This run uses the IHP SG13G2 PDK with a modified .lib file. The gates' delay, capacitance and power values were changed, so the results differ from those of the original IHP SG13G2. The other PDK files (.lef, .gds, wire RC) are unchanged.

==> src/rtl/rl_fifo2stream.sv <==
// rl_fifo2stream: read-side adapter that turns a fixed-latency FIFO read port into a bubble-free valid/ready stream.
// Optional build macro RL_FIFO2STREAM_STATS_EN adds transfer and stall counters.
module rl_fifo2stream #(
    parameter int DATA_SIZE  = 32,
    parameter int RD_LATENCY = 1,
    parameter int BUF_DEPTH  = 2
) (
    input  logic                           clk_i,
    input  logic                           rst_i,
    input  logic                           clr_i,
    input  logic                           fifo_empty_i,
    output logic                           fifo_rdena_o,
    input  logic [DATA_SIZE-1:0]           fifo_q_i,
    output logic                           m_valid_o,
    input  logic                           m_ready_i,
    output logic [DATA_SIZE-1:0]           m_data_o,
    output logic [$clog2(BUF_DEPTH+1)-1:0] level_o
`ifdef RL_FIFO2STREAM_STATS_EN
    ,
    output logic [31:0]                    xfer_cnt_o,
    output logic [31:0]                    stall_cnt_o
`endif
);

    localparam int LW = $clog2(BUF_DEPTH + 1);
    localparam int PW = (BUF_DEPTH > 1) ? $clog2(BUF_DEPTH) : 1;

    if (BUF_DEPTH < RD_LATENCY) begin : g_depth_chk
        $error("rl_fifo2stream: BUF_DEPTH must be >= RD_LATENCY");
    end

    logic [DATA_SIZE-1:0]  mem_q [BUF_DEPTH];
    logic [PW-1:0]         head_q, head_d;
    logic [PW-1:0]         tail_q, tail_d;
    logic [LW-1:0]         level_q, level_d;
    logic [RD_LATENCY-1:0] infl_q, infl_d;
    logic                  pop, issue, capture;

    function automatic logic [PW-1:0] ptr_inc(input logic [PW-1:0] p);
        if (int'(p) == BUF_DEPTH - 1) return '0;
        return p + 1'b1;
    endfunction

    assign pop     = m_valid_o & m_ready_i;
    assign capture = infl_q[RD_LATENCY-1];
    // Credit: buffered words plus reads still in flight must fit after this cycle's pop.
    assign issue   = ~rst_i & ~fifo_empty_i & ~clr_i &
                     ((int'(level_q) + $countones(infl_q) - int'(pop)) < BUF_DEPTH);

    if (RD_LATENCY == 1) begin : g_infl_l1
        assign infl_d = issue;
    end else begin : g_infl_ln
        assign infl_d = {infl_q[RD_LATENCY-2:0], issue};
    end

    always_comb begin
        head_d  = pop ? ptr_inc(head_q) : head_q;
        tail_d  = capture ? ptr_inc(tail_q) : tail_q;
        level_d = level_q;
        case ({capture, pop})
            2'b10:   level_d = level_q + 1'b1;
            2'b01:   level_d = level_q - 1'b1;
            default: level_d = level_q;
        endcase
    end

    always_ff @(posedge clk_i or posedge rst_i) begin
        if (rst_i) begin
            head_q  <= '0;
            tail_q  <= '0;
            level_q <= '0;
            infl_q  <= '0;
            for (int i = 0; i < BUF_DEPTH; i++) mem_q[i] <= '0;
        end else if (clr_i) begin
            head_q  <= '0;
            tail_q  <= '0;
            level_q <= '0;
            infl_q  <= '0;
        end else begin
            head_q  <= head_d;
            tail_q  <= tail_d;
            level_q <= level_d;
            infl_q  <= infl_d;
            if (capture) mem_q[tail_q] <= fifo_q_i;
        end
    end

    assign fifo_rdena_o = issue;
    assign m_valid_o    = (level_q != '0);
    assign m_data_o     = mem_q[head_q];
    assign level_o      = level_q;

    a_no_overflow : assert property (@(posedge clk_i) disable iff (rst_i)
        (int'(level_q) + $countones(infl_q)) <= BUF_DEPTH);

`ifdef RL_FIFO2STREAM_STATS_EN
    logic [31:0] xfer_q, stall_q;

    always_ff @(posedge clk_i or posedge rst_i) begin
        if (rst_i) begin
            xfer_q  <= '0;
            stall_q <= '0;
        end else if (clr_i) begin
            xfer_q  <= '0;
            stall_q <= '0;
        end else begin
            if (pop) xfer_q <= xfer_q + 32'd1;
            if (m_valid_o & ~m_ready_i & (stall_q != '1)) stall_q <= stall_q + 32'd1;
        end
    end

    assign xfer_cnt_o  = xfer_q;
    assign stall_cnt_o = stall_q;
`endif

endmodule

==> config.mk <==
export PLATFORM = ihp-sg13g2
export DESIGN_NAME = rl_fifo2stream
export DESIGN_NICKNAME = d
export VERILOG_FILES = /design/src/rtl/rl_fifo2stream.sv
export SDC_FILE = /design/constraint.sdc
export NUM_CORES = 1
export LEC_CHECK = 0
export ABC_AREA = 0
export BUFFER_PORTS_ARGS = -buffer_cell sg13g2_buf_2
export CAP_MARGIN = 10
export CORE_MARGIN = 20
export CORE_UTILIZATION = 40
export DETAILED_ROUTE_END_ITERATION = 16
export LIB_FILES = /design/modified/sg13g2_stdcell_typ_1p20V_25C.lib
export PLACE_DENSITY = 0.62
export SYNTH_ARGS = -nofsm -noshare
export SYNTH_HDL_FRONTEND = slang
export SYNTH_SLANG_ARGS = --single-unit
==> constraint.sdc <==
create_clock -name clk_i -period 3.4 [get_ports clk_i]
set_clock_uncertainty 0.1 [all_clocks]
set_input_delay 0.51 -clock clk_i [delete_from_list [all_inputs] [get_ports clk_i]]
set_output_delay 0.51 -clock clk_i [all_outputs]
set_load 0.01 [all_outputs]
==> ihp-sg13g2_excerpts/config.mk <==
# Some lines of ihp-sg13g2/config.mk
# The design's config.mk overrides what is set with ?=.
export DONT_USE_CELLS += \
sg13g2_lgcp_1 \
sg13g2_sighold \
sg13g2_slgcp_1 \
sg13g2_dfrbp_2
export CORE_MARGIN ?= 17.5
export PLACE_DENSITY ?= 0.65
export MIN_ROUTING_LAYER    ?= Metal2
export MAX_ROUTING_LAYER    ?= Metal5
==> ihp-sg13g2_excerpts/tech.lef <==
# Some lines of ihp-sg13g2/lef/sg13g2_tech.lef
LAYER Metal1
  TYPE ROUTING ;
  DIRECTION HORIZONTAL ;
  PITCH 0.42 ;
  WIDTH 0.16 ;
END Metal1
LAYER Metal2
  TYPE ROUTING ;
  DIRECTION VERTICAL ;
  PITCH 0.48 ;
  WIDTH 0.20 ;
END Metal2
LAYER Metal3
  TYPE ROUTING ;
  DIRECTION HORIZONTAL ;
  PITCH 0.42 ;
  WIDTH 0.20 ;
END Metal3
LAYER Metal4
  TYPE ROUTING ;
  DIRECTION VERTICAL ;
  PITCH 0.48 ;
  WIDTH 0.20 ;
END Metal4
LAYER Metal5
  TYPE ROUTING ;
  DIRECTION HORIZONTAL ;
  PITCH 0.42 ;
  WIDTH 0.20 ;
END Metal5
# Some lines of ihp-sg13g2/lef/sg13g2_stdcell.lef
SITE CoreSite
  CLASS CORE ;
  SIZE 0.48 BY 3.78 ;
END CoreSite
==> ihp-sg13g2_excerpts/setRC.tcl <==
# Some lines of ihp-sg13g2/setRC.tcl
# kohm/um and pF/um, for estimates until the routed wires are extracted.
set_layer_rc -layer Metal2 -resistance 2.53519E-03 -capacitance 1.69121E-04
set_layer_rc -layer Metal3 -resistance 1.54329E-03 -capacitance 1.82832E-04
set_layer_rc -layer Metal4 -resistance 6.31424E-04 -capacitance 1.66454E-04
set_layer_rc -layer Metal5 -resistance 6.84051E-04 -capacitance 8.57431E-05
set_wire_rc -signal -resistance 2.07259E-03 -capacitance 1.73072E-04
set_wire_rc -clock -resistance 2.48603E-03 -capacitance 1.44812E-04
==> ihp-sg13g2_excerpts/modified/cells.lib <==
/* Modified .lib (not the original IHP SG13G2 values) */
/* An excerpt, not the whole library; the values are the modified ones that the flow read. It holds,
   for a selection of cell families, the type with the most total area after synthesis (run 1). It
   also covers part of the worst setup path after layout (run 1). Delay tables are given for some
   arcs of that path, cut to the rows and columns near its slews and loads. Of an arc's conditions,
   only those that set its delay on the path are kept. Further tables are examples, with their first
   few index points only. Other cells, attributes and tables are omitted. */
/* /design/modified/sg13g2_stdcell_typ_1p20V_25C.lib (modified) */
library (sg13g2_stdcell_typ_1p20V_25C) {
  delay_model : table_lookup;
  capacitive_load_unit (1,pf);
  leakage_power_unit : "1pW";
  time_unit : "1ns";
  voltage_unit : "1V";
  input_threshold_pct_fall : 50;
  input_threshold_pct_rise : 50;
  nom_voltage : 1.2;
  output_threshold_pct_fall : 50;
  output_threshold_pct_rise : 50;
  slew_lower_threshold_pct_fall : 20;
  slew_lower_threshold_pct_rise : 20;
  slew_upper_threshold_pct_fall : 80;
  slew_upper_threshold_pct_rise : 80;
  power_lut_template (POWER_7x7ds1) {
    variable_1 : input_transition_time;
    variable_2 : total_output_net_capacitance;
  }
  lu_table_template (TIMING_DELAY_7x7ds1) {
    variable_1 : input_net_transition;
    variable_2 : total_output_net_capacitance;
  }
  power_lut_template (passive_POWER_7x1ds1) {
    variable_1 : input_transition_time;
  }
  cell (sg13g2_a21oi_1) {
    area : 9.072;
    cell_leakage_power : 97.3055;
    pin (Y) {
      direction : "output";
      function : "!((A1*A2)+B1)";
      max_capacitance : 0.3;
      timing () {
        related_pin : "A1";
        timing_sense : negative_unate;
        timing_type : combinational;
        cell_rise (TIMING_DELAY_7x7ds1) {
          index_1 ("0.0186, 0.0966, 0.174");
          index_2 ("0.001, 0.0234, 0.039");
          values ( \
            "0.0394046, 0.150111, 0.225738", \
            "0.0610242, 0.177376, 0.25336", \
            "0.0728587, 0.2003, 0.27725" \
          );
        }
      }
    }
    pin (A1) {
      direction : "input";
      capacitance : 0.00340573;
    }
    pin (A2) {
      direction : "input";
      capacitance : 0.00344592;
    }
    pin (B1) {
      direction : "input";
      capacitance : 0.00325247;
    }
  }
  cell (sg13g2_and4_1) {
    area : 14.5152;
    cell_leakage_power : 120.008;
    pin (X) {
      direction : "output";
      function : "(A*B*C*D)";
      max_capacitance : 0.3;
      timing () {
        related_pin : "A";
        timing_sense : positive_unate;
        timing_type : combinational;
        cell_rise (TIMING_DELAY_7x7ds1) {
          index_1 ("0.0186, 0.0966, 0.174");
          index_2 ("0.001, 0.0234");
          values ( \
            "0.145642, 0.251712", \
            "0.184141, 0.291089", \
            "0.215584, 0.323706" \
          );
        }
      }
    }
    pin (A) {
      direction : "input";
      capacitance : 0.00218019;
    }
    pin (B) {
      direction : "input";
      capacitance : 0.00229613;
    }
    pin (C) {
      direction : "input";
      capacitance : 0.00229189;
    }
    pin (D) {
      direction : "input";
      capacitance : 0.00229922;
    }
  }
  cell (sg13g2_buf_1) {
    area : 7.2576;
    pin (X) {
      direction : "output";
      function : "A";
      max_capacitance : 0.3;
      timing () {
        related_pin : "A";
        timing_sense : positive_unate;
        timing_type : combinational;
        cell_rise (TIMING_DELAY_7x7ds1) {
          index_1 ("0.0186, 0.0966, 0.174, 0.3294");
          index_2 ("0.039, 0.0648, 0.108");
          values ( \
            "0.130291, 0.189272, 0.287795", \
            "0.158157, 0.217046, 0.31572", \
            "0.175761, 0.234749, 0.333291", \
            "0.201873, 0.260594, 0.35902" \
          );
        }
      }
    }
    pin (A) {
      direction : "input";
      capacitance : 0.00190125;
    }
  }
  cell (sg13g2_buf_2) {
    area : 9.072;
    pin (X) {
      direction : "output";
      function : "A";
      max_capacitance : 0.6;
      timing () {
        related_pin : "A";
        timing_sense : positive_unate;
        timing_type : combinational;
        cell_fall (TIMING_DELAY_7x7ds1) {
          index_1 ("0.0186, 0.0966");
          index_2 ("0.001, 0.0468");
          values ( \
            "0.0500591, 0.100506", \
            "0.0798095, 0.131322" \
          );
        }
      }
    }
    pin (A) {
      direction : "input";
      capacitance : 0.00220018;
    }
  }
  cell (sg13g2_buf_8) {
    area : 23.5872;
    cell_leakage_power : 561.079;
    pin (X) {
      direction : "output";
      function : "A";
      max_capacitance : 2.4;
      internal_power () {
        related_pin : "A";
        rise_power (POWER_7x7ds1) {
          index_1 ("0.0186, 0.0966, 0.174");
          index_2 ("0.001, 0.1872");
          values ( \
            "0.0446563, 0.0497635", \
            "0.0437766, 0.0473106", \
            "0.0443263, 0.046571" \
          );
        }
      }
    }
    pin (A) {
      direction : "input";
      capacitance : 0.00719526;
    }
  }
  cell (sg13g2_dfrbpq_1) {
    area : 48.9888;
    cell_leakage_power : 382.887;
    pin (Q) {
      direction : "output";
      function : "IQ";
      max_capacitance : 0.3;
      timing () {
        related_pin : "CLK";
        timing_sense : non_unate;
        timing_type : rising_edge;
        cell_rise (TIMING_DELAY_7x7ds1) {
          index_1 ("0.0186, 0.0966, 0.174");
          index_2 ("0.001, 0.0234, 0.039, 0.0648");
          values ( \
            "0.114108, 0.161736, 0.193357, 0.245822", \
            "0.141535, 0.189582, 0.221288, 0.273492", \
            "0.160273, 0.208232, 0.23993, 0.292126" \
          );
        }
      }
    }
    pin (CLK) {
      direction : "input";
      capacitance : 0.00238192;
      internal_power () {
        rise_power (passive_POWER_7x1ds1) {
          index_1 ("0.0186, 0.0966, 0.174");
          values ( \
            "0.0119305, 0.0115133, 0.0115419" \
          );
        }
      }
    }
    pin (D) {
      direction : "input";
      capacitance : 0.00122087;
    }
    pin (RESET_B) {
      direction : "input";
      capacitance : 0.00437453;
    }
    ff (IQ,IQN) {
      clear : "RESET_B'";
      clocked_on : "CLK";
      next_state : "D";
    }
  }
  cell (sg13g2_inv_1) {
    area : 5.4432;
    cell_leakage_power : 39.062;
    pin (Y) {
      direction : "output";
      function : "!(A)";
      max_capacitance : 0.3;
      timing () {
        related_pin : "A";
        timing_sense : negative_unate;
        timing_type : combinational;
        cell_rise (TIMING_DELAY_7x7ds1) {
          index_1 ("0.0186, 0.0966, 0.174");
          index_2 ("0.001, 0.0234, 0.039");
          values ( \
            "0.0185082, 0.0764072, 0.115323", \
            "0.0358501, 0.114641, 0.155108", \
            "0.0445134, 0.144927, 0.190113" \
          );
        }
      }
    }
    pin (A) {
      direction : "input";
      capacitance : 0.00335492;
    }
  }
  cell (sg13g2_mux2_1) {
    area : 18.144;
    cell_leakage_power : 142.877;
    pin (X) {
      direction : "output";
      function : "(!S*A0)+(S*A1)";
      max_capacitance : 0.3;
      timing () {
        related_pin : "S";
        timing_sense : negative_unate;
        timing_type : combinational;
        when : "(A0 * !A1)";
        cell_fall (TIMING_DELAY_7x7ds1) {
          index_1 ("0.174, 0.3294");
          index_2 ("0.001, 0.0234");
          values ( \
            "0.164276, 0.22028", \
            "0.190215, 0.246299" \
          );
        }
      }
      internal_power () {
        related_pin : "S";
        rise_power (POWER_7x7ds1) {
          index_1 ("0.0186, 0.0966, 0.174");
          index_2 ("0.001, 0.0234");
          values ( \
            "0.00980291, 0.010214", \
            "0.00970426, 0.0100945", \
            "0.00967057, 0.00998431" \
          );
        }
      }
    }
    pin (A0) {
      direction : "input";
      capacitance : 0.00275274;
    }
    pin (A1) {
      direction : "input";
      capacitance : 0.00285576;
    }
    pin (S) {
      direction : "input";
      capacitance : 0.00499981;
    }
  }
  cell (sg13g2_nand2b_1) {
    area : 9.072;
    cell_leakage_power : 129.904;
    pin (Y) {
      direction : "output";
      function : "!(!A_N*B)";
      max_capacitance : 0.3;
      timing () {
        related_pin : "A_N";
        timing_sense : positive_unate;
        timing_type : combinational;
        cell_rise (TIMING_DELAY_7x7ds1) {
          index_1 ("0.0186, 0.0966, 0.174");
          index_2 ("0.001, 0.0234");
          values ( \
            "0.0380256, 0.085821", \
            "0.062372, 0.110584", \
            "0.0777267, 0.12638" \
          );
        }
      }
    }
    pin (A_N) {
      direction : "input";
      capacitance : 0.00192827;
    }
    pin (B) {
      direction : "input";
      capacitance : 0.00260182;
    }
  }
  cell (sg13g2_nor2b_2) {
    area : 12.7008;
    cell_leakage_power : 131.419;
    pin (Y) {
      direction : "output";
      function : "!(A+!B_N)";
      max_capacitance : 0.6;
      timing () {
        related_pin : "A";
        timing_sense : negative_unate;
        timing_type : combinational;
        cell_rise (TIMING_DELAY_7x7ds1) {
          index_1 ("0.0186, 0.0966, 0.174");
          index_2 ("0.001, 0.0468, 0.078");
          values ( \
            "0.0307219, 0.166918, 0.257092", \
            "0.0513053, 0.202243, 0.292557", \
            "0.0617032, 0.235822, 0.327424" \
          );
        }
      }
    }
    pin (A) {
      direction : "input";
      capacitance : 0.00663583;
    }
    pin (B_N) {
      direction : "input";
      capacitance : 0.00313615;
    }
  }
  cell (sg13g2_o21ai_1) {
    area : 9.072;
    cell_leakage_power : 87.3816;
    pin (Y) {
      direction : "output";
      function : "!((A1+A2)*B1)";
      max_capacitance : 0.3;
      timing () {
        related_pin : "A1";
        timing_sense : negative_unate;
        timing_type : combinational;
        cell_rise (TIMING_DELAY_7x7ds1) {
          index_1 ("0.0186, 0.0966, 0.174");
          index_2 ("0.001, 0.0234, 0.039");
          values ( \
            "0.0782046, 0.261644, 0.387251", \
            "0.111558, 0.299557, 0.425496", \
            "0.133244, 0.332005, 0.458405" \
          );
        }
      }
    }
    pin (A1) {
      direction : "input";
      capacitance : 0.00350641;
    }
    pin (A2) {
      direction : "input";
      capacitance : 0.00347422;
    }
    pin (B1) {
      direction : "input";
      capacitance : 0.00333802;
    }
  }
  cell (sg13g2_or3_1) {
    area : 12.7008;
    cell_leakage_power : 104.854;
    pin (X) {
      direction : "output";
      function : "(A+B+C)";
      max_capacitance : 0.3;
      timing () {
        related_pin : "A";
        timing_sense : positive_unate;
        timing_type : combinational;
        cell_rise (TIMING_DELAY_7x7ds1) {
          index_1 ("0.0186, 0.0966, 0.174");
          index_2 ("0.001, 0.0234");
          values ( \
            "0.0509996, 0.104436", \
            "0.0832992, 0.137047", \
            "0.105259, 0.159869" \
          );
        }
      }
    }
    pin (A) {
      direction : "input";
      capacitance : 0.00249046;
    }
    pin (B) {
      direction : "input";
      capacitance : 0.00242652;
    }
    pin (C) {
      direction : "input";
      capacitance : 0.00230696;
    }
  }
  cell (sg13g2_xnor2_1) {
    area : 14.5152;
    cell_leakage_power : 237.616;
    pin (Y) {
      direction : "output";
      function : "!(A^B)";
      max_capacitance : 0.3;
      timing () {
        related_pin : "A";
        timing_sense : non_unate;
        timing_type : combinational;
        cell_rise (TIMING_DELAY_7x7ds1) {
          index_1 ("0.0186, 0.0966");
          index_2 ("0.001, 0.0234, 0.039");
          values ( \
            "0.0582038, 0.199464, 0.295691", \
            "0.0876734, 0.233884, 0.330501" \
          );
        }
      }
    }
    pin (A) {
      direction : "input";
      capacitance : 0.00618397;
    }
    pin (B) {
      direction : "input";
      capacitance : 0.00559714;
    }
  }
}
The following results are with the modified .lib, not the original.
== Yosys cells after proc, flatten, opt, wreduce, memory -nomap -nowiden ==
Cells that the tools add are included.
Operators by class
  add/sub/neg operators: 6
  multipliers: 0
  divide/modulo/power cells: 0
  $lt $le $gt $ge: 4
  eq/ne operators: 2
  shift-type cells: 0
  multiplexer cells: 19
  bitwise logic cells: 9
  reductions and logical operators: 6
Operators by type and width (number)
  32-bit two-way mux: 4
  64-bit bitwise mux: 1
  32-bit demux with 1-bit select: 1
  1-bit two-way mux: 11
  2-bit nonzero test: 3
  1-bit AND: 4
  2-bit greater-or-equal comparator (second input constant): 2
  4-bit by 3-bit less-than comparator with 1-bit output (second input constant): 1
  1-bit inverter with 2-bit output: 2
  2-bit case mux with 2 select lines: 1
  3-bit by 1-bit subtractor with 4-bit output: 1
  2-bit by 1-bit adder with 3-bit output: 1
  1-bit inverter: 3
  3-bit nonzero test: 1
  1-bit adder (second input constant): 2
  2-bit by 1-bit adder with 2-bit output (second input constant): 1
  2-bit by 1-bit == test with 1-bit output (second input constant): 1
  2-bit == test (second input constant): 1
  2-bit by 1-bit less-than comparator with 1-bit output (second input constant): 1
  2-bit two-way mux: 1
  2-bit AND reduction: 1
  2-bit by 1-bit subtractor with 2-bit output (second input constant): 1
  1-bit logical AND: 1
Storage, ports and cells
  flip-flop bits (word level): 69
  latch bits: 0
  memory bits (writable): 0
  memory bits (read-only): 0
  input port bits: 37
  output and inout port bits: 36
  memories: 0

== Logic depth before layout (Yosys ltp) ==
Gate-level depths: netlist (run 1).
  word-level depth: 6
  gate-level depth with buffers: 5
  gate-level depth less buffers: 3

== Worst setup path after synthesis (run 1) ==
Ideal clock, no wire load.
  path kind: input to output
  start point: input m_ready_i
  end point: output fifo_rdena_o
  data arrival time: 0.809 ns
  data required time: 2.790 ns
  setup slack: 1.981 ns
  stages on the path: 3
  cell sequence: inv_1 > a21o_1 > a221oi_1
On the way
  longest elaborated chain between the ends: 4
RTL lines
  start: declaration: RTL line 15  | input logic m_ready_i,
  1-bit AND: RTL line 44  | assign pop = m_valid_o & m_ready_i;
  3-bit by 1-bit subtractor with 4-bit output: RTL line 48  | ((int'(level_q) + $countones(infl_q) - int'(pop)) < BUF_DEPTH);
  4-bit by 3-bit less-than comparator with 1-bit output: RTL line 48
  1-bit AND: RTL line 47  | assign issue = ~rst_i & ~fifo_empty_i & ~clr_i &
  end: declaration: RTL line 12  | output logic fifo_rdena_o,
Every way passes these cells.

== Worst setup path in the final report (run 1) ==
  start point: register head_q
  end point: output m_data_o[14]
On the way
  longest elaborated chain between the ends: 4
RTL lines
  start: declaration: RTL line 33  | logic [PW-1:0] head_q, head_d;
  start signal: assignment: RTL line 69  | head_q <= '0;
  start signal: assignment: RTL line 75  | head_q <= '0;
  start signal: assignment: RTL line 80  | head_q <= head_d;
  1-bit inverter with 2-bit output (implied by the code): RTL line 90  | assign m_data_o = mem_q[head_q];
  32-bit two-way mux (implied by the code) (3 in a row): RTL line 90
  end: declaration: RTL line 16  | output logic [DATA_SIZE-1:0] m_data_o,
Every way passes these cells. The select of a mux whose other input is x is not followed.

== Cells and area after synthesis (run 1), for the excerpt's cell types ==
Cells by type
  dfrbpq_1: number 69, total area 3380.2 um^2
  mux2_1: number 97, total area 1760.0 um^2
  buf_8: number 4, total area 94.3 um^2
  buf_1: number 5, total area 36.3 um^2
  buf_2: number 3, total area 27.2 um^2
  nor2b_2: number 2, total area 25.4 um^2
  a21oi_1: number 2, total area 18.1 um^2
  nand2b_1: number 2, total area 18.1 um^2
  o21ai_1: number 2, total area 18.1 um^2
  and4_1: number 1, total area 14.5 um^2
  xnor2_1: number 1, total area 14.5 um^2
  or3_1: number 1, total area 12.7 um^2
  inv_1: number 2, total area 10.9 um^2
  other types (7): number 10, total area 98.0 um^2
  all cells: number 201, total area 5528.5 um^2

== Slew, load and delay along the final worst setup path (run 1) ==
Loads are pin plus wire capacitance. Wire resistance can move a delay away from a plain table lookup.
Launch
  path kind: register to output
  launch clock arrival: 0.2423 ns
Arcs
  dfrbpq_1: arc CLK to Q, edges rise to rise, input wire delay 0.0000 ns, input transition 0.0237 ns, fanout 6, output load 0.0353 pF, cell delay 0.1875 ns, output arrival 0.4298 ns
  buf_1: arc A to X, edges rise to rise, input wire delay 0.0004 ns, input transition 0.1083 ns, fanout 8, output load 0.0573 pF, cell delay 0.2018 ns, output arrival 0.6320 ns
  buf_1: arc A to X, edges rise to rise, input wire delay 0.0010 ns, input transition 0.1947 ns, fanout 8, output load 0.0583 pF, cell delay 0.2224 ns, output arrival 0.8554 ns
  mux2_1: arc S to X, edges rise to fall, input wire delay 0.0012 ns, input transition 0.1984 ns, fanout 1, output load 0.0059 pF, cell delay 0.1806 ns, output arrival 1.0371 ns
  buf_2: arc A to X, edges fall to fall, input wire delay 0.0001 ns, input transition 0.0358 ns, fanout 1, output load 0.0131 pF, cell delay 0.0698 ns, output arrival 1.1071 ns
At the end point
  data arrival time: 1.1073 ns
  data required time: 2.7900 ns
  setup slack: 1.6827 ns

The following results are with the modified .lib, not the original.
==> results_dict.tcl, run 1 <==
set metrics [dict create \
    crit_path_frequent_cell "buf_1" \
    hp-class "register to register" \
    crit_required_ns 2.79 \
    overflow 0 \
    setup_viol 0 \
    critPathSlowestCell "buf_1" \
    die_y_um 158 \
    ant_nets 0 \
    pin_count 73 \
    place.port_buffers 72 \
    drtIter0Drc 64 \
    grt_pass1_wl_mm 14.1 \
    layout_commonest_cell "mux2_1" \
    synth_area_um2 5530 \
    min_from "mem_q[54]$_DFFE_PP0P_" \
    clk_latency_ns 0.24 \
    antenna_found_initial 0 \
    crit_path_end_kind "primary output" \
    period_share 0.505 \
    start_kind "register" \
    violations "max-fanout violations" \
    finalSetupTns_ns 0 \
    layout_common_cells "97 x mux2_1, 83 x buf_2, 69 x dfrbpq_1, 23 x buf_1, 16 x buf_8" \
    critPathMaxFanout 8 \
    syn_avg_cell_area_um2 27.5 \
    maxCapViolations 0 \
    cts.htree.levels 4 \
    powerDensity_nw_per_um2 366 \
    tightest_slew_ns 0.201 \
    final_cell_area_um2 6680 \
    root_buffer "buf_4" \
    crit_path_cell_trace "buf_1 -> buf_1 -> mux2_1 -> buf_2" \
    area_growth_pct 20.9 \
    cts.sinks 69 \
    ir_drop_mv 4.75 \
    synth_fp_nets 238 \
    arrival_ns 1.11 \
    dp_hpwl_mm 6.98 \
    grt_max_degree 17 \
    drt_pass1_iterations 4 \
    fin_util 0.503 \
    finalCriticalPeriod_ns 1.72 \
    cp_top_family "buffers and inverters" \
    cts_tree "done" \
    n_tap_cell 0 \
    path_class "register to primary output" \
    status "finished, violations left" \
    layout-drive-gt1-share 0.327 \
    grt_usage 0.0535 \
    max_stage_delay_ns 0.22 \
    drv_slew 0 \
    reg2reg_from "capture$_DFF_PP0_" \
    cts_buffers 17 \
    grt_pass1_vias 2096 \
    cp_num_buf_inv 3 \
    finalHoldViolations 0 \
    final_net_count 340 \
    cts_resized 0 \
    placed_area_um2 6190 \
    netlist_instances 201 \
    yosysUniqueCellTypes 20 \
    viasPerCell 5.78 \
    wirelength_mm 9.28 \
    drv_fanout 1 \
    fmax_mhz 582 \
    clock_path_buffers 2 \
    ys_ff_latch 69 \
    fp.dieW_um 158 \
    drc 0 \
    routabilityCongestion 0.490 \
    num_rows 30 \
    cts_setup_buffers 0 \
    die-area_um2 24800 \
    yosysSeqAreaShare 0.611 \
    cts.clk_slew.worst_paths_ns 0.02 \
    vias 1802 \
    slew_headroom 0.920 \
    core-area_um2 13300 \
    wl_per_cell_um 29.7 \
    yosysWarnings 1 \
    rsz0062_at_grt "false" \
    crit_path_start "head_q$_DFFE_PP0P_" \
    n_antenna_cell 0 \
    initial_core_util 0.416 \
    cts_hold_buffers 0 \
    static-leakage-power_nw 496 \
    num-fill-cells 748 \
]
-- layout make-up --
class	count	area, µm²	area share
clock buffers	28	492	0.0736
inverters	2	10.9	0.00163
repair buffers	95	820	0.123
flip-flops and latches	69	3380	0.506
multi-input cells	118	1980	0.296
-- where the power goes --
| group | internal (W) | switching [W] |
|---|---|---|
| Sequential | 0.00140 | 0.0000468 |
| Combinational | 0.000201 | 0.0000978 |
| Clock | 0.000499 | 0.000199 |
| Total | 0.00210 | 0.000344 |
-- flip-flops by register name (all words and copies together), names as in the netlist --
signal   cells
tail_q       1
capture      1
head_q       1
mem_q       64
level_o      2
-- synth_stat cells --
cell,instances,area share
nand2_1,2,0.0026
buf_8,4,0.017
buf_2,3,0.0049
dfrbpq_1,69,0.61
or2_1,1,0.0016
a221oi_1,1,0.0026
xnor2_1,1,0.0026
mux2_1,97,0.32
xor2_1,1,0.0026
or3_1,1,0.0023
nor2b_2,2,0.0046
inv_1,2,0.0020
buf_1,5,0.0066
nor4_1,1,0.0020
o21ai_1,2,0.0033
a21oi_1,2,0.0033
and4_1,1,0.0026
nor2_1,3,0.0039
nand2b_1,2,0.0033
a21o_1,1,0.0023
-- kinds of logic (layout without fill, tap and decap cells) --
kind of cell    Yosys count  after routing  synth area share
compound gates            6              6            0.0115
xor+xnor                  2              2           0.00525
buf+inv                  14            125            0.0305
flops                    69             69             0.611
mux                      97             97             0.318
simple gates             13             13            0.0230
-- stage by stage --
| step | instances | hold WS (ns) | power [W] | setup WS (ns) |
|---|---|---|---|---|
| CTS | 312 | 0.140 | 0.00247 | 1.64 |
| detailed placement | 284 | 0.134 | 0.00176 | 1.74 |
| floorplan | 201 | 0.126 | 0.00163 | 1.75 |
| finish | 312 | 0.138 | 0.00245 | 1.68 |
| global route | 312 | 0.142 | 0.00254 | 1.56 |
| global placement | 284 | 0.133 | 0.00176 | 1.75 |
-- metal layers --
layer   routed length, µm  global-route usage  up-vias
Metal3               4080              0.0855        6
Metal4                 70                   0        0
Metal1                  -                   -      988
Metal5                  0                   0        -
Metal2               5120               0.134      808
-- path summary, 6_finish.rpt --
check / to / slack [ns] / cells after the start
worst max-delay path: m_data_o[14] / 1.68 / 4
worst min-delay path: mem_q[54]$_DFFE_PP0P_ / 0.14 / 1
worst max register to register: mem_q[51]$_DFFE_PP0P_ / 2.09 / 5
worst min register to register: mem_q[54]$_DFFE_PP0P_ / 0.14 / 1
max in group asynchronous: mem_q[45]$_DFFE_PP0P_ / 2.15 / 6
min in group asynchronous: capture$_DFF_PP0_ / 0.38 / 2
Note: power is estimated with default switching activity, not from simulation.
==> run 2, diff against run 1 <==
--- a/config.mk
+++ b/config.mk
@@ -12,7 +12,7 @@
 export CORE_UTILIZATION = 40
 export DETAILED_ROUTE_END_ITERATION = 16
 export LIB_FILES = /design/modified/sg13g2_stdcell_typ_1p20V_25C.lib
-export PLACE_DENSITY = 0.62
+export PLACE_DENSITY = 0.64
 export SYNTH_ARGS = -nofsm -noshare
 export SYNTH_HDL_FRONTEND = slang
 export SYNTH_SLANG_ARGS = --single-unit
==> constraint.sdc (replaced) <==
create_clock -name clk_i -period 1.5 [get_ports clk_i]
set_clock_uncertainty 0.1 [all_clocks]
set_input_delay 0.225 -clock clk_i [delete_from_list [all_inputs] [get_ports clk_i]]
set_output_delay 0.225 -clock clk_i [all_outputs]
set_load 0.01 [all_outputs]
The following results are with the modified .lib, not the original.
==> run 2 against run 1 <==
Against the previous run:
- the run still ends with max-fanout violations unresolved
- register-to-register slack got worse by 1.7 ns
- global-route usage about the same
- design area increased by 1.0%
- utilization increased by 0.51 points
- count of clock-buffer cells in the layout unchanged
- critical path depth unchanged
- sequential cell count unchanged
- first-iteration DRC count decreased by 6.3%
- sequential share of layout area decreased by 0.50 points
- critical path type unchanged
- largest cell class unchanged
==> results_dict.tcl, run 2 (synthesis results as in run 1) <==
set metrics [dict create \
    status "finished, violations left" \
    violations "max-fanout violations" \
    finalCriticalPeriod_ns 1.28 \
    overflow 0 \
    drv_fanout 1 \
    switching_share 0.141 \
    drt-metal2-wl_mm 5.11 \
    cts_resized 0 \
    power_frac_comb 0.123 \
    crit_path_end_kind "primary output" \
    finalSetupTns_ns 0 \
    cts_tree "done" \
    min_path_cells 2 \
    setup_viol 0 \
    cts.sinks 69 \
    initial_core_util 0.416 \
    rsz0062_at_grt "false" \
    maxCapViolations 0 \
    largest_reg_flops 64 \
    power_w 0.00555 \
    preCtsSetupSlack_ns 0.355 \
    period_share 0.854 \
    clk_latency_ns 0.24 \
    pwr-share-seq 0.592 \
    wl_per_cell_um 29.3 \
    start_kind "register" \
    num_rows 30 \
    cell_internal_pwr_w 0.00477 \
    drtIter0Drc 60 \
    num-fill-cells 731 \
    layout_common_cells "97 x mux2_1, 84 x buf_2, 69 x dfrbpq_1, 31 x buf_1, 16 x buf_8" \
    clock_power_share 0.285 \
    tightest_slew_ns 0.217 \
    wl_metal4_um 12 \
    static-leakage-power_nw 496 \
    place.port_buffers 72 \
    hp-class "primary input to register" \
    multi_input_area_um2 1980 \
    seqCellArea_um2 3380 \
    drv_slew 0 \
    dp_hpwl_mm 7.28 \
    layout-drive-gt1-share 0.321 \
    clock_path_buffers 2 \
    antenna_found_initial 0 \
    drt_pass1_iterations 4 \
    rr_worst_depth 4 \
    fp.dieW_um 158 \
    p_switching_w 0.000784 \
    grt_usage 0.0539 \
    ant_nets 0 \
    setup_slack_ns 0.219 \
    root_buffer "buf_4" \
    grt_pass1_wl_mm 14.3 \
    path_class "register to primary output" \
    cts.htree.levels 4 \
    grt_max_degree 17 \
    viasPerCell 5.71 \
    vias 1832 \
    slew_headroom 0.913 \
    cts_hold_buffers 0 \
    routabilityCongestion 0.509 \
    cts_setup_buffers 0 \
    wirelength_mm 9.42 \
    cts.clk_slew.worst_paths_ns 0.02 \
    area_growth_pct 22.1 \
    n_antenna_cell 0 \
    drc 0 \
    layout_commonest_cell "mux2_1" \
    n_tap_cell 0 \
    largest_register "mem_q" \
    critPathMaxFanout 6 \
    die-area_um2 24800 \
    cts_buffers 17 \
    ir_drop_mv 8.32 \
    whs_ns 0.0298 \
    powerDensity_nw_per_um2 822 \
    die_y_um 158 \
    core-area_um2 13300 \
    fmax_mhz 781 \
    pin_count 73 \
    crit_required_ns 1.17 \
    arrival_ns 0.96 \
    final_net_count 349 \
    finalHoldViolations 0 \
    grt_pass1_vias 2133 \
    wl_metal3_mm 4.29 \
]
run 2: changes by cell type in the layout (fill, tap and decap cells not counted):
cell / change
buf_1: +8
buf_2: +1
run 2: metrics by stage:
step                      cells   util  cell area [µm²]
final                       321  0.508             6750
after global routing        321  0.508             6750
after CTS                   321  0.508             6750
after detailed placement    293  0.471             6260
after global placement      293  0.471             6260
after floorplan             201      -             5530
run 2: critical path, cell delays in order, from the launching register on:
cell and delay [ns]:
dfrbpq_1 0.19, buf_1 0.12, buf_1 0.16, mux2_1 0.17
buf_2 0.07
run 2: power groups by stage:
stage | sequential (W) | combinational (W) | clock, W
2_1_floorplan | 0.00327 | 0.000423 | 0
3_3_place_gp | 0.00330 | 0.000691 | 0
3_5_place_dp | 0.00331 | 0.000698 | 0
4_1_cts | 0.00329 | 0.000701 | 0.00161
5_1_grt | 0.00332 | 0.000744 | 0.00168
6_report | 0.00329 | 0.000683 | 0.00158
run 2: final cells by class:
cell class	instances	share of cell area
Clock buffer	28	0.0728
Inverter	2	0.00161
Multi-Input combinational cell	118	0.293
Sequential cell	69	0.501
Timing Repair Buffer	104	0.131
run 2: path summary, 6_finish.rpt:
kind                                            start               endpoint  slack, ns
worst max-delay path               head_q$_DFFE_PP0P_           m_data_o[29]       0.22
worst min-delay path                            clr_i     head_q$_DFFE_PP0P_       0.03
worst max register to register      capture$_DFF_PP0_  mem_q[48]$_DFFE_PP0P_       0.43
worst min register to register  mem_q[49]$_DFFE_PP0P_  mem_q[49]$_DFFE_PP0P_       0.14
max in group asynchronous                       rst_i  mem_q[12]$_DFFE_PP0P_       0.84
min in group asynchronous                       rst_i      capture$_DFF_PP0_       0.10
run 2: metal layers:
layer   up-vias  GRT usage  part of all wire
Metal4        0          0            0.0013
Metal3        6     0.0897              0.46
Metal1     1007          -                 -
Metal2      819      0.130              0.54
Metal5        -          0                 0
